File: src/rtl/dn_cfg_sequencer_pkg.sv
// Shared definitions for the Benes distribution-network control stage:
// default geometry, FSM state type and per-switch route codes.
package dn_pkg;

    // Width of a counter that must hold values 0..n-1 (at least one bit).
    function automatic int unsigned cnt_w(input int unsigned n);
        return (n > 1) ? $clog2(n) : 1;
    endfunction

    // Default geometry (N=64 ports, 64-bit config beats).
    localparam int unsigned DN_N      = 64;
    localparam int unsigned DN_LEVELS = 2 * $clog2(DN_N) - 1;
    localparam int unsigned DN_CFG_W  = 64;
    localparam int unsigned RS_W      = (DN_LEVELS - 1) * DN_N;
    localparam int unsigned NBEATS    = RS_W / DN_CFG_W;
    localparam int unsigned BCNT_W    = cnt_w(NBEATS);

    typedef enum logic [2:0] {
        IDLE,
        LOAD,
        SET,
        STREAM,
        DRAIN
    } dn_state_t;

    // Two-bit switch setting codes.
    localparam logic [1:0] SW_PASS    = 2'b00;
    localparam logic [1:0] SW_CROSS   = 2'b01;
    localparam logic [1:0] SW_BCAST_U = 2'b10;
    localparam logic [1:0] SW_BCAST_L = 2'b11;

endpackage

File: src/rtl/dn_cfg_sequencer_valid_pipe.sv
// Enable-gated 1-bit valid shift line that mirrors the DN pipeline.
// o_empty reports the line contents as they will be after this cycle's
// update, so the drain logic can leave on the cycle the last bit exits.
module dn_valid_pipe
    import dn_pkg::*;
#(
    parameter int unsigned DEPTH = 1
) (
    input  logic clk,
    input  logic rst_n,
    input  logic i_en,
    input  logic i_din,
    output logic o_tap,
    output logic o_empty
);

    logic [DEPTH-1:0] r_line;
    logic [DEPTH-1:0] w_next;

    assign w_next  = i_en ? ((r_line << 1) | DEPTH'(i_din)) : r_line;
    assign o_tap   = r_line[DEPTH-1];
    assign o_empty = (w_next == '0);

    // Shift the line only when the DN advances; hold during stalls.
    always_ff @(posedge clk or negedge rst_n) begin
        if (!rst_n) begin
            r_line <= '0;
        end else begin
            r_line <= w_next;
        end
    end

endmodule

File: src/rtl/dn_cfg_sequencer.sv
// Upstream control stage of the Benes distribution network: assembles the
// switch-setting vector from config beats, pulses set_en, streams operand
// vectors with route_en and tracks DN latency for dn_out_valid.
module dn_cfg_sequencer
    import dn_pkg::*;
#(
    parameter int unsigned N        = 64,
    parameter int unsigned DW_DATA  = 8,
    parameter int unsigned N_LEVELS = 2 * $clog2(N) - 1,
    parameter int unsigned CFG_W    = 64,
    parameter int unsigned DN_LAT   = N_LEVELS
) (
    input  logic                        clk,
    input  logic                        reset,
    input  logic                        cfg_valid,
    output logic                        cfg_ready,
    input  logic [CFG_W-1:0]            cfg_data,
    input  logic                        cfg_last,
    input  logic                        vec_valid,
    output logic                        vec_ready,
    input  logic [DW_DATA*N-1:0]        vec_data,
    input  logic                        vec_last,
    output logic                        set_en,
    output logic                        route_en,
    output logic [(N_LEVELS-1)*N-1:0]   route_signals,
    output logic [DW_DATA*N-1:0]        dn_in,
    output logic                        dn_out_valid,
    output logic                        busy,
    output logic                        cfg_err
);

    localparam int unsigned LP_RS_W   = (N_LEVELS - 1) * N;
    localparam int unsigned LP_NBEATS = LP_RS_W / CFG_W;
    localparam int unsigned LP_CNT_W  = cnt_w(LP_NBEATS);
    localparam logic [LP_CNT_W-1:0] LP_LAST_BEAT = LP_CNT_W'(LP_NBEATS - 1);

    dn_state_t              r_state;
    dn_state_t              w_state_nxt;
    logic [LP_CNT_W-1:0]    r_beat_cnt;
    logic [LP_RS_W-1:0]     r_route_signals;
    logic [DW_DATA*N-1:0]   r_dn_in;
    logic                   r_route_en;
    logic                   r_cfg_err;

    logic                   w_cfg_acc;
    logic                   w_vec_acc;
    logic                   w_last_beat;
    logic                   w_adv;
    logic                   w_tap;
    logic                   w_pipe_empty;

    assign cfg_ready     = (r_state == IDLE) || (r_state == LOAD);
    assign vec_ready     = (r_state == STREAM);
    assign set_en        = (r_state == SET);
    assign busy          = (r_state != IDLE);
    assign route_en      = r_route_en;
    assign route_signals = r_route_signals;
    assign dn_in         = r_dn_in;
    assign cfg_err       = r_cfg_err;

    assign w_cfg_acc   = cfg_valid & cfg_ready;
    assign w_vec_acc   = vec_valid & vec_ready;
    assign w_last_beat = (r_beat_cnt == LP_LAST_BEAT);
    // The DN advances on every accepted vector and on every drain cycle.
    assign w_adv       = w_vec_acc | (r_state == DRAIN);

    // Only report a tap bit while the DN is actually advancing, so a bit
    // parked at the tap during a stall is not counted twice.
    assign dn_out_valid = w_tap & r_route_en;

    dn_valid_pipe #(
        .DEPTH (DN_LAT)
    ) u_valid_pipe (
        .clk     (clk),
        .rst_n   (reset),
        .i_en    (w_adv),
        .i_din   (w_vec_acc),
        .o_tap   (w_tap),
        .o_empty (w_pipe_empty)
    );

    // Next-state selection for the load/set/stream/drain sequence.
    always_comb begin
        w_state_nxt = r_state;
        case (r_state)
            IDLE, LOAD: if (w_cfg_acc) w_state_nxt = w_last_beat ? SET : LOAD;
            SET:        w_state_nxt = STREAM;
            STREAM:     if (w_vec_acc && vec_last) w_state_nxt = DRAIN;
            DRAIN:      if (w_pipe_empty) w_state_nxt = IDLE;
            default:    w_state_nxt = IDLE;
        endcase
    end

    // State register.
    always_ff @(posedge clk or negedge reset) begin
        if (!reset) begin
            r_state <= IDLE;
        end else begin
            r_state <= w_state_nxt;
        end
    end

    // Beat counter, config register and sticky framing-error flag.
    always_ff @(posedge clk or negedge reset) begin
        if (!reset) begin
            r_beat_cnt      <= '0;
            r_route_signals <= {(LP_RS_W / 2){SW_PASS}};
            r_cfg_err       <= 1'b0;
        end else if (w_cfg_acc) begin
            for (int unsigned b = 0; b < LP_NBEATS; b++) begin
                if (r_beat_cnt == LP_CNT_W'(b)) begin
                    r_route_signals[b*CFG_W +: CFG_W] <= cfg_data;
                end
            end
            if (w_last_beat) begin
                r_beat_cnt <= '0;
                if (!cfg_last) r_cfg_err <= 1'b1;
            end else begin
                r_beat_cnt <= r_beat_cnt + 1'b1;
                if (cfg_last) r_cfg_err <= 1'b1;
            end
        end
    end

    // Operand register and registered DN advance strobe.
    always_ff @(posedge clk or negedge reset) begin
        if (!reset) begin
            r_dn_in    <= '0;
            r_route_en <= 1'b0;
        end else begin
            r_route_en <= w_adv;
            if (w_vec_acc) r_dn_in <= vec_data;
        end
    end

endmodule

File: config.mk
export PLATFORM = asap7
export DESIGN_NAME = dn_cfg_sequencer
export DESIGN_NICKNAME = d
export VERILOG_FILES = /design/src/rtl/dn_cfg_sequencer_pkg.sv /design/src/rtl/dn_cfg_sequencer_valid_pipe.sv /design/src/rtl/dn_cfg_sequencer.sv
export SDC_FILE = /design/constraint.sdc
export NUM_CORES = 1
export LEC_CHECK = 0
export BUFFER_PORTS_ARGS = -buffer_cell BUFx2_ASAP7_75t_R
export CAP_MARGIN = 25
export CORE_AREA = 1.2 1.2 57.7 57.9
export CORNER = BC
export CTS_BUF_LIST = BUFx16f_ASAP7_75t_R
export CTS_CLUSTER_SIZE = 28
export DETAILED_ROUTE_END_ITERATION = 10
export DIE_AREA = 0 0 58.9 59.1
export GPL_ROUTABILITY_DRIVEN = 0
export PLACE_DENSITY = 0.5
export SLEW_MARGIN = 10
export SYNTH_ARGS = -nofsm -noshare
export SYNTH_HDL_FRONTEND = slang
export SYNTH_SLANG_ARGS = --single-unit
File: constraint.sdc
# times in ps, capacitances in fF
create_clock -name clk -period 396 [get_ports clk]
set_input_delay 19.8 -clock clk [delete_from_list [all_inputs] [get_ports clk]]
set_output_delay 19.8 -clock clk [all_outputs]
set_load 3 [all_outputs]
==> flow_metrics.env, run 1 <==
export IMPL_ir_drop_mv=7.34
export IMPL_numCtsBuffers=75
export IMPL_setup_violations=0
export IMPL_async_reset_ff_frac=1.00
export IMPL_cp_top_family="buffers and inverters"
export IMPL_synth_cell_types=29
export IMPL_io_pins=1741
export IMPL_p_total_mw=26.0
export IMPL_vias=72200
export IMPL_io_buffers=1740
export IMPL_rows=209
export IMPL_p_leak_nw=546
export IMPL_endpoint_kind="flop"
export IMPL_reg2reg_from="r_state[1]$_DFFE_PN0P_"
export IMPL_maxCapViolations=0
export IMPL_skew_ps=9.58
export IMPL_r2r_slack_ps=51
export IMPL_dieArea_um2=3480
export IMPL_slew_limit_headroom=0.307
export IMPL_numClockSinks=1172
export IMPL_min_path_cells=4
export IMPL_yosys_area_top_type="DFFASRHQNx1"
export IMPL_clockBufferDepth=4
export IMPL_finalCriticalPeriod_ps=345
export IMPL_grt_max_degree=82
export IMPL_max_clock_freq_mhz=2890
export IMPL_fin_crit_sh=0.872
export IMPL_crit_chain="AND3x2, BUFx6f, BUFx16f, NAND2x2, BUFx3, AO21x1"
export IMPL_hp_start="cfg_data[52]"
export IMPL_r2r_end="route_signals[624]$_DFFE_PN0P_"
export IMPL_rsz0062_at_grt="no"
export IMPL_vias_per_cell=6.49
export IMPL_tightest_slew_ps=222
export IMPL_drt_iter0_drc=1479
export IMPL_layout_setup_ws_ps=50.5
export IMPL_crit_fanout=46
export IMPL_yosysTopAreaCellShare=0.604
export IMPL_crit_path_start_kind="flop"
export IMPL_synth_area_um2=736
export IMPL_tns_ps=0
export IMPL_power_density_nw_per_um2=22900
export IMPL_post_place_ws_ps=94.7
export IMPL_place_hpwl_mm=27.4
export IMPL_netlist_top_cells_area="DFFASRHQNx1 (60%), AO21x1 (14%), INVx1 (7.0%)"
export IMPL_path_buf_inv=3
export IMPL_hp_class="input port to flop"
export IMPL_holdWs_ps=5.44
export IMPL_track_usage=0.115
export IMPL_drive_above_1_share=0.490
export IMPL_cts_tree="built"
export IMPL_die_h_um=59.1
export IMPL_grt_pass1_wl_mm=46.2
export IMPL_whs_endpoint="route_signals[372]$_DFFE_PN0P_"
export IMPL_wl_per_cell_um=3.22
export IMPL_arrival_ps=411
export IMPL_drv_slew=0
export IMPL_ys_flop_type="DFFASRHQNx1"
export IMPL_die_x_um=58.9
export IMPL_timing_hold_violations_final=0
export IMPL_critPathKind="flop to flop"
export IMPL_area_delta_synth_final_pct=54.5
export IMPL_syn_avg_cell_area_um2=0.145
export IMPL_antennaDiodeCount=0
export IMPL_antenna_left=0
export IMPL_ys_ff_latch=1172
export IMPL_core_um2=3180
export IMPL_first_global_vias=59700
export IMPL_r2r_cells=6
export IMPL_drt_total_wl_mm=35.9
export IMPL_cts_root_buf="BUFx16f"
export IMPL_fin_nets=11000
export IMPL_slowest_delay_ps=63
export IMPL_cp_required_ps=462
export IMPL_start_util=0.231
export IMPL_worstSkewPairLatency_ps=86
export IMPL_clkTransAtPathRegs_ps=13
export IMPL_htree_levels=3
export IMPL_yosysSeqAreaShare=0.604
export IMPL_yosysWarnings=1
export IMPL_cpMaxStageDelayCell="DFFASRHQNx1"
export IMPL_remaining_drc_errors=0
export IMPL_dr_pass1_iters=4
export IMPL_status="completed"
export IMPL_grt_overflow_total=0
export IMPL_netlist_instances=5064
==> layout make-up <==
| cell class | instances | area (um^2) |
|---|---|---|
| repair buffers | 4464 | 330 |
| tie cells | 1172 | 51.3 |
| flip-flops and latches | 1172 | 444 |
| inverters | 1176 | 51.5 |
| multi-input cells | 2384 | 212 |
| clock inverters | 55 | 5.35 |
| well taps | 629 | 18.3 |
| clock buffers | 76 | 24.4 |
| fillers | 15300 | 2050 |
==> how the worst max path moves through the flow <==
stage                      startpoint                              to  slack (ps)  cells past startpoint
6_report       r_state[1]$_DFFE_PN0P_  route_signals[624]$_DFFE_PN0P_          51                      6
5_1_grt        r_state[1]$_DFFE_PN0P_  route_signals[624]$_DFFE_PN0P_          32                      6
4_1_cts        r_state[0]$_DFFE_PN0P_           dn_in[83]$_DFFE_PN0P_          83                      8
3_5_place_dp   r_state[1]$_DFFE_PN0P_  route_signals[630]$_DFFE_PN0P_          95                      5
3_3_place_gp   r_state[1]$_DFFE_PN0P_  route_signals[630]$_DFFE_PN0P_          99                      5
2_1_floorplan  r_state[2]$_DFFE_PN0P_          r_state[2]$_DFFE_PN0P_         184                      9
==> metrics by stage <==
| stage | cell area, um^2 | util | instances |
|---|---|---|---|
| global placement | 916 | 0.288 | 8391 |
| floorplan | 787 | - | 6235 |
| global route | 1140 | 0.357 | 11100 |
| detailed placement | 916 | 0.288 | 8391 |
| CTS | 1070 | 0.336 | 10200 |
| finish | 1140 | 0.357 | 11100 |
==> cell families after synthesis <==
| group | after synthesis | share of synthesized area |
|---|---|---|
| flops | 1172 | 0.604 |
| simple gates | 1191 | 0.143 |
| xor+xnor | 3 | 0.000654 |
| buf+inv | 1507 | 0.109 |
| compound gates | 1190 | 0.143 |
| other cells | 1 | 0.0000595 |
==> cell usage after synthesis (2+ instances only) <==
| cell type | instances |
|---|---|
| BUFx6f | 49 |
| NOR2x1 | 579 |
| DFFASRHQNx1 | 1172 |
| OA222x2 | 4 |
| OR3x1 | 3 |
| AOI21x1 | 6 |
| INVx1 | 1174 |
| AND2x2 | 520 |
| AND3x4 | 8 |
| OR4x1 | 2 |
| AO21x1 | 1158 |
| OAI21x1 | 3 |
| AND4x1 | 5 |
| BUFx4f | 8 |
| NAND2x1 | 7 |
| OA22x2 | 7 |
| OA21x2 | 9 |
| BUFx2 | 238 |
| BUFx3 | 36 |
| AND3x1 | 65 |
| INVx2 | 2 |
| XNOR2x2 | 2 |
==> placed cells by master, fill, tap and decap left out, drive strengths merged, types with 6 or more instances in the layout <==
cell type and count:
AND2 520, AND3 73, AO21 1158, AOI21 6, BUF 4540, CKINVDC 6
DFFASRHQN 1172, INV 1225, NAND2 7, NOR2 579, OA21 9, OA22 7
TIEHI 1172
==> per-layer routing <==
metal,wire length [um],part of all wire,global-route usage,vias up
M7,152,0.0042,0,-
M6,190,0.0053,0.00522,34
M5,2640,0.074,0.0549,63
M4,5920,0.17,0.0769,1434
M3,15700,0.44,0.211,6550
M2,11300,0.32,0.228,39500
M1,-,-,-,24600
==> sequential cells by signal, summed over array words and instances, names as in the netlist <==
| signal | cells |
|---|---|
| route_signals | 640 |
| dn_in | 512 |
| u_valid_pipe.r_line | 11 |
| r_beat_cnt | 4 |
| r_state | 3 |
| cfg_err | 1 |
| route_en | 1 |
==> worst min-delay path: stages <==
cell and delay (ps):
BUFx2 10, BUFx2 12, BUFx2 20, AO21x1 25
==> power breakdown <==
part / internal (mW) / total [mW] / switching (mW)
sequential: 7.71 / 8.99 / 1.27
clock: 1.82 / 3.63 / 1.81
combinational: 6.12 / 13.4 / 7.25
total: 15.7 / 26.0 / 10.3
==> what timing repair did <==
action,CTS,global route
setup buffers,0,0
hold buffers,1707,898
endpoints found under the hold margin,1241,681
(Power assumes the default switching activity.)
==> run 2: changes to the inputs <==
- RECOVER_POWER: default -> 50
==> run 2 against run 1 <==
Against the previous run: the flow now finishes with violations (slew limit); critical path depth did not move; via count barely moved; non-clock buffer count did not move; worst setup slack improved by 3.6 ps; first-iteration DRC count fell by 1.4%; maximum frequency rose by 1.1%; wire length barely moved; sequential share of layout area barely moved; flip-flop and latch count did not move; critical endpoint unchanged.
==> flow_metrics.env, run 2 (synthesis results as in run 1) <==
export IMPL_status="complete, but fails checks"
export IMPL_failed_checks="slew limit"
export IMPL_hp_class="input port to flop"
export IMPL_clockBufferDepth=4
export IMPL_cts_setup_buffers=0
export IMPL_drv_slew=15
export IMPL_power_share_combinational=0.514
export IMPL_rsz0062_at_grt="no"
export IMPL_r2r_slack_ps=54
export IMPL_seqPwrFrac=0.346
export IMPL_p_int_mw=15.7
export IMPL_maxCapViolations=0
export IMPL_antenna_left=0
export IMPL_clkTransAtPathRegs_ps=19
export IMPL_cp_required_ps=462
export IMPL_timing_hold_violations_final=0
export IMPL_vias_per_cell=6.49
export IMPL_layout_setup_ws_ps=54.2
export IMPL_fin_crit_sh=0.863
export IMPL_grt_overflow_total=0
export IMPL_drive_above_1_share=0.490
export IMPL_routed_wl_m4_mm=5.95
export IMPL_place_hpwl_mm=27.4
export IMPL_fin_nets=11000
export IMPL_cts_root_buf="BUFx16f"
export IMPL_drt_iter0_drc=1458
export IMPL_crit_fanout=46
export IMPL_wl_per_cell_um=3.22
export IMPL_io_pins=1741
export IMPL_route_m3_wl_mm=15.7
export IMPL_power_density_nw_per_um2=22900
export IMPL_start_util=0.231
export IMPL_swShare=0.397
export IMPL_tightest_slew_ps=326
export IMPL_crit_path_start_kind="flop"
export IMPL_die_h_um=59.1
export IMPL_p_leak_nw=544
export IMPL_clkPwrFrac=0.140
export IMPL_area_delta_synth_final_pct=54.3
export IMPL_skew_ps=9.45
export IMPL_numCtsBuffers=75
export IMPL_worstSkewPairLatency_ps=86
export IMPL_m2Wirelength_mm=11.3
export IMPL_ir_drop_mv=7.34
export IMPL_htree_levels=3
export IMPL_dieArea_um2=3480
export IMPL_numClockSinks=1172
export IMPL_drt_total_wl_mm=35.9
export IMPL_rows=209
export IMPL_track_usage=0.115
export IMPL_grt_max_degree=82
export IMPL_core_um2=3180
export IMPL_die_x_um=58.9
export IMPL_post_place_ws_ps=94.7
export IMPL_first_global_vias=59700
export IMPL_arrival_ps=408
export IMPL_cts_tree="built"
export IMPL_max_clock_freq_mhz=2930
export IMPL_antennaDiodeCount=0
export IMPL_endpoint_kind="flop"
export IMPL_mostFrequentLayoutCell="BUFx2"
export IMPL_io_buffers=1740
export IMPL_critPathKind="flop to flop"
export IMPL_vias=72200
export IMPL_dr_pass1_iters=5
export IMPL_slew_limit_headroom=-0.0177
export IMPL_largest_reg_flops=640
export IMPL_grt_pass1_wl_mm=46.2
export IMPL_tns_ps=0
export IMPL_power_switching_mw=10.3
export IMPL_setup_violations=0
export IMPL_finalCriticalPeriod_ps=342
export IMPL_layout_common_cells="BUFx2 (4379), INVx1 (1186), DFFASRHQNx1 (1172), TIEHIx1 (1172), AO21x1 (1158)"
export IMPL_remaining_drc_errors=0
[run 2: cell types whose count changed in the layout (fill, tap and decap cells not counted)]
cell / delta
BUFx8: -2
BUFx6f: -11
BUFx2: +36
AND3x2: -1
AND3x1: +1
BUFx3: -23
[run 2: critical path, cell delays in order, from the launching register on]
cell	delay (ps)
DFFASRHQNx1	63
AND3x1	30
BUFx6f	24
BUFx16f	27
NAND2x2	46
BUFx3	29
AO21x1	24
[run 2: final timing paths]
| kind | from | end | cells after the start |
|---|---|---|---|
| max | r_state[1]$_DFFE_PN0P_ | route_signals[624]$_DFFE_PN0P_ | 6 |
| min | cfg_data[58] | route_signals[570]$_DFFE_PN0P_ | 5 |
| max reg2reg | r_state[1]$_DFFE_PN0P_ | route_signals[624]$_DFFE_PN0P_ | 6 |
| min reg2reg | u_valid_pipe.r_line[9]$_DFF_PN0_ | u_valid_pipe.r_line[10]$_DFF_PN0_ | 1 |
| max in group asynchronous | reset | dn_in[129]$_DFFE_PN0P_ | 6 |
| min in group asynchronous | reset | route_signals[637]$_DFFE_PN0P_ | 5 |
[run 2: per-layer routing]
layer,vias to the layer above,share of wire,track usage
M3,6562,0.44,0.211
M2,39500,0.31,0.228
M1,24600,-,-
M6,37,0.0054,0.00522
M5,73,0.073,0.0549
M7,-,0.0043,0
M4,1421,0.17,0.0769
[run 2: timing repair]
action                      CTS  global route
hold endpoints to repair   1241           681
hold buffers               1707           898
setup endpoints to repair     0             0
[run 2: power by group through the flow]
stage	clock, mW	sequential [mW]	combinational, mW
after detailed placement	0	9.06	11.5
after CTS	3.65	8.98	12.7
after global placement	0	9.05	11.5
final	3.63	8.99	13.4
after global routing	3.77	9.10	13.8
after floorplan	0	8.88	7.17
[run 2: stage by stage]
step           cells  total power, mW  area (um^2)  hold slack [ps]  utilization
3_5_place_dp    8391             20.5          916             33.1        0.288
3_3_place_gp    8391             20.5          916             35.9        0.288
2_1_floorplan   6235             16.1          787             2.90            -
5_1_grt        11100             26.7         1140           -0.834        0.356
6_report       11100             26.0         1140             3.56        0.356
4_1_cts        10200             25.4         1070            -59.1        0.336
[run 2: final cells by class]
cell class,instances,area [um^2]
Clock buffer,76,24.4
Fill cell,15300,2050
Tie cell,1172,51.3
Timing Repair Buffer,4464,328
Clock inverter,55,5.35
Sequential cell,1172,444
Inverter,1176,51.5
Tap cell,629,18.3
Multi-Input combinational cell,2384,212
==> run 3: changes to the inputs <==
- CAP_MARGIN: 25 -> 20
- CORE_AREA: 1.2 1.2 57.7 57.9 -> 1.2 1.2 58.2 58.4
- DIE_AREA: 0 0 58.9 59.1 -> 0 0 59.4 59.6
- SYNTH_HIERARCHICAL: default -> 1
- SYNTH_MINIMUM_KEEP_SIZE: default -> 0
==> run 3 against run 2 <==
Against the previous run: the flow finishes with violations (hold timing); sequential power down 4.3%; synthesized cell count about the same; power down 0.86%; register-to-register slack worse by 42 ps; flip-flop and latch count unchanged; combinational power about the same; largest cell class unchanged.
==> flow_metrics.env, run 3 <==
export IMPL_dr_pass1_iters=5
export IMPL_grt_pass1_wl_mm=45.2
export IMPL_fin_nets=11200
export IMPL_async_reset_ff_frac=1.00
export IMPL_cts_root_buf="BUFx16f"
export IMPL_critPathKind="flop to flop"
export IMPL_synth_most_common_cell="INVx1"
export IMPL_p_leak_nw=559
export IMPL_core_um2=3240
export IMPL_place_hpwl_mm=26.2
export IMPL_yosys_area_share_adder=0
export IMPL_synthSimpleGateAreaFrac=0.142
export IMPL_fin_crit_sh=0.970
export IMPL_finalCriticalPeriod_ps=384
export IMPL_htree_levels=3
export IMPL_tightest_slew_ps=302
export IMPL_ir_drop_mv=5.92
export IMPL_layout_common_cells="BUFx2 (4587), INVx1 (1181), DFFASRHQNx1 (1172), TIEHIx1 (1172), AO21x1 (906)"
export IMPL_numCtsBuffers=73
export IMPL_maxCapViolations=0
export IMPL_numClockSinks=1172
export IMPL_failed_checks="hold timing"
export IMPL_drt_iter0_drc=1736
export IMPL_io_buffers=1740
export IMPL_syn_avg_cell_area_um2=0.148
export IMPL_die_h_um=59.6
export IMPL_rsz0062_at_grt="no"
export IMPL_wl_per_cell_um=3.13
export IMPL_start_util=0.230
export IMPL_crit_chain="INVx2, OR4x2, BUFx3, BUFx6f, BUFx16f, AND2x2, AO21x1, BUFx2"
export IMPL_ys_flop_type="DFFASRHQNx1"
export IMPL_max_clock_freq_mhz=2600
export IMPL_power_density_nw_per_um2=22300
export IMPL_clkTransAtPathRegs_ps=15
export IMPL_holdWs_ps=-1.13
export IMPL_grt_overflow_total=0
export IMPL_status="complete, but fails checks"
export IMPL_synth_xor_area_share=0.000644
export IMPL_netlist_instances=5063
export IMPL_first_global_vias=59200
export IMPL_slowest_delay_ps=72
export IMPL_drive_above_1_share=0.523
export IMPL_yosysTopAreaCellShare=0.595
export IMPL_dieArea_um2=3540
export IMPL_ys_ff_latch=1172
export IMPL_antenna_left=0
export IMPL_crit_path_start_kind="flop"
export IMPL_drv_slew=0
export IMPL_mostFrequentLayoutCell="BUFx2"
export IMPL_cts_setup_buffers=0
export IMPL_crit_fanout=95
export IMPL_synth_cell_types=34
export IMPL_grt_max_degree=109
export IMPL_synth_area_um2=747
export IMPL_skew_ps=10.3
export IMPL_cp_required_ps=468
export IMPL_vias=74000
export IMPL_hp_class="input port to flop"
export IMPL_yosys_area_top_type="DFFASRHQNx1"
export IMPL_synth_compound_area_frac=0.143
export IMPL_cts_tree="built"
export IMPL_remaining_drc_errors=0
export IMPL_vias_per_cell=6.52
export IMPL_dpl_cell_area_um2=919
export IMPL_antennaDiodeCount=0
export IMPL_p_total_mw=25.8
export IMPL_netlist_top_cells_area="DFFASRHQNx1 (59%), AO21x1 (11%), INVx1 (6.9%)"
export IMPL_timing_hold_violations_final=1
export IMPL_tns_ps=0
export IMPL_post_place_ws_ps=72.1
export IMPL_die_x_um=59.4
export IMPL_clockBufferDepth=4
export IMPL_largest_reg_flops=640
export IMPL_rows=211
export IMPL_area_delta_synth_final_pct=54.3
export IMPL_endpoint_kind="flop"
export IMPL_cpMaxStageDelayCell="DFFASRHQNx1"
export IMPL_setup_violations=0
export IMPL_track_usage=0.109
export IMPL_synth_comb_area_leader="compound AO/OA/AOI/OAI gates"
export IMPL_worstSkewPairLatency_ps=82
export IMPL_layout_setup_ws_ps=11.8
export IMPL_drt_total_wl_mm=35.5
export IMPL_slew_limit_headroom=0.0577
export IMPL_io_pins=1741
export IMPL_arrival_ps=456
export IMPL_synth_common_cells="INVx1 (1174), DFFASRHQNx1 (1172), AO21x1 (906)"
export IMPL_yosysWarnings=33
export IMPL_yosysSeqAreaShare=0.595
export IMPL_fin_area_um2=1150
## run 3: cell type report
class	instances	area, um^2
tie cells	1172	51.3
repair buffers	4686	345
multi-input cells	2379	214
flip-flops and latches	1172	444
inverters	1178	51.7
clock inverters	50	4.72
clock buffers	74	23.7
well taps	635	18.5
fillers	15200	2090
## run 3: path summary, 6_finish.rpt
check / from / to / slack [ps] / cells after the start
setup / recovery: r_state[2]$_DFFE_PN0P_ / dn_in[301]$_DFFE_PN0P_ / 12 / 8
hold / removal: vec_data[278] / dn_in[278]$_DFFE_PN0P_ / -1 / 5
setup reg to reg: r_state[2]$_DFFE_PN0P_ / dn_in[301]$_DFFE_PN0P_ / 12 / 8
hold reg to reg: u_valid_pipe/r_line[8]$_DFF_PN0_ / u_valid_pipe/r_line[9]$_DFF_PN0_ / 47 / 2
max in group asynchronous: reset / dn_in[64]$_DFFE_PN0P_ / 85 / 9
min in group asynchronous: reset / route_signals[473]$_DFFE_PN0P_ / 35 / 6
## run 3: critical path: cells and delay by family, from the launching register on
kind / cells / cell delay [ps]
flip-flops: 1 / 72
AND/OR/NAND/NOR: 2 / 91
AO/OA/AOI/OAI: 1 / 18
buffers and inverters: 5 / 93
## run 3: cell families (layout without fill, tap and decap cells)
logic type,count (synthesis),in the layout
buf+inv,1510,5988
simple gates,1201,1201
compound gates,1175,1175
flops,1172,1172
xor+xnor,3,3
other cells,2,1172
## run 3: report_power, final
part | switching [mW] | internal (mW)
Clock | 1.77 | 1.77
Sequential | 1.19 | 7.42
Combinational | 6.89 | 6.73
## run 3: routing by layer
layer  global-route usage  vias to the layer above  wire length, um
M7                      0                        -               52
M6                0.00106                       20               62
M5                 0.0394                       76             2260
M4                 0.0583                     1467             5350
M3                  0.203                     6936            15600
M2                  0.241                    40500            12100
M1                      -                    25000                -
## run 3: stage by stage
stage / cells / util / hold slack (ps)
floorplan: 6233 / - / 2.90
global placement: 8394 / 0.283 / 34.5
detailed placement: 8395 / 0.284 / 26.3
CTS: 10200 / 0.331 / -50.2
global route: 11300 / 0.356 / -0.504
finish: 11300 / 0.356 / -1.13
## run 3: repair_timing
item                      in CTS  in global routing
gates resized for setup        0                  0
hold buffers                1705               1120
hold endpoints to repair    1509                877
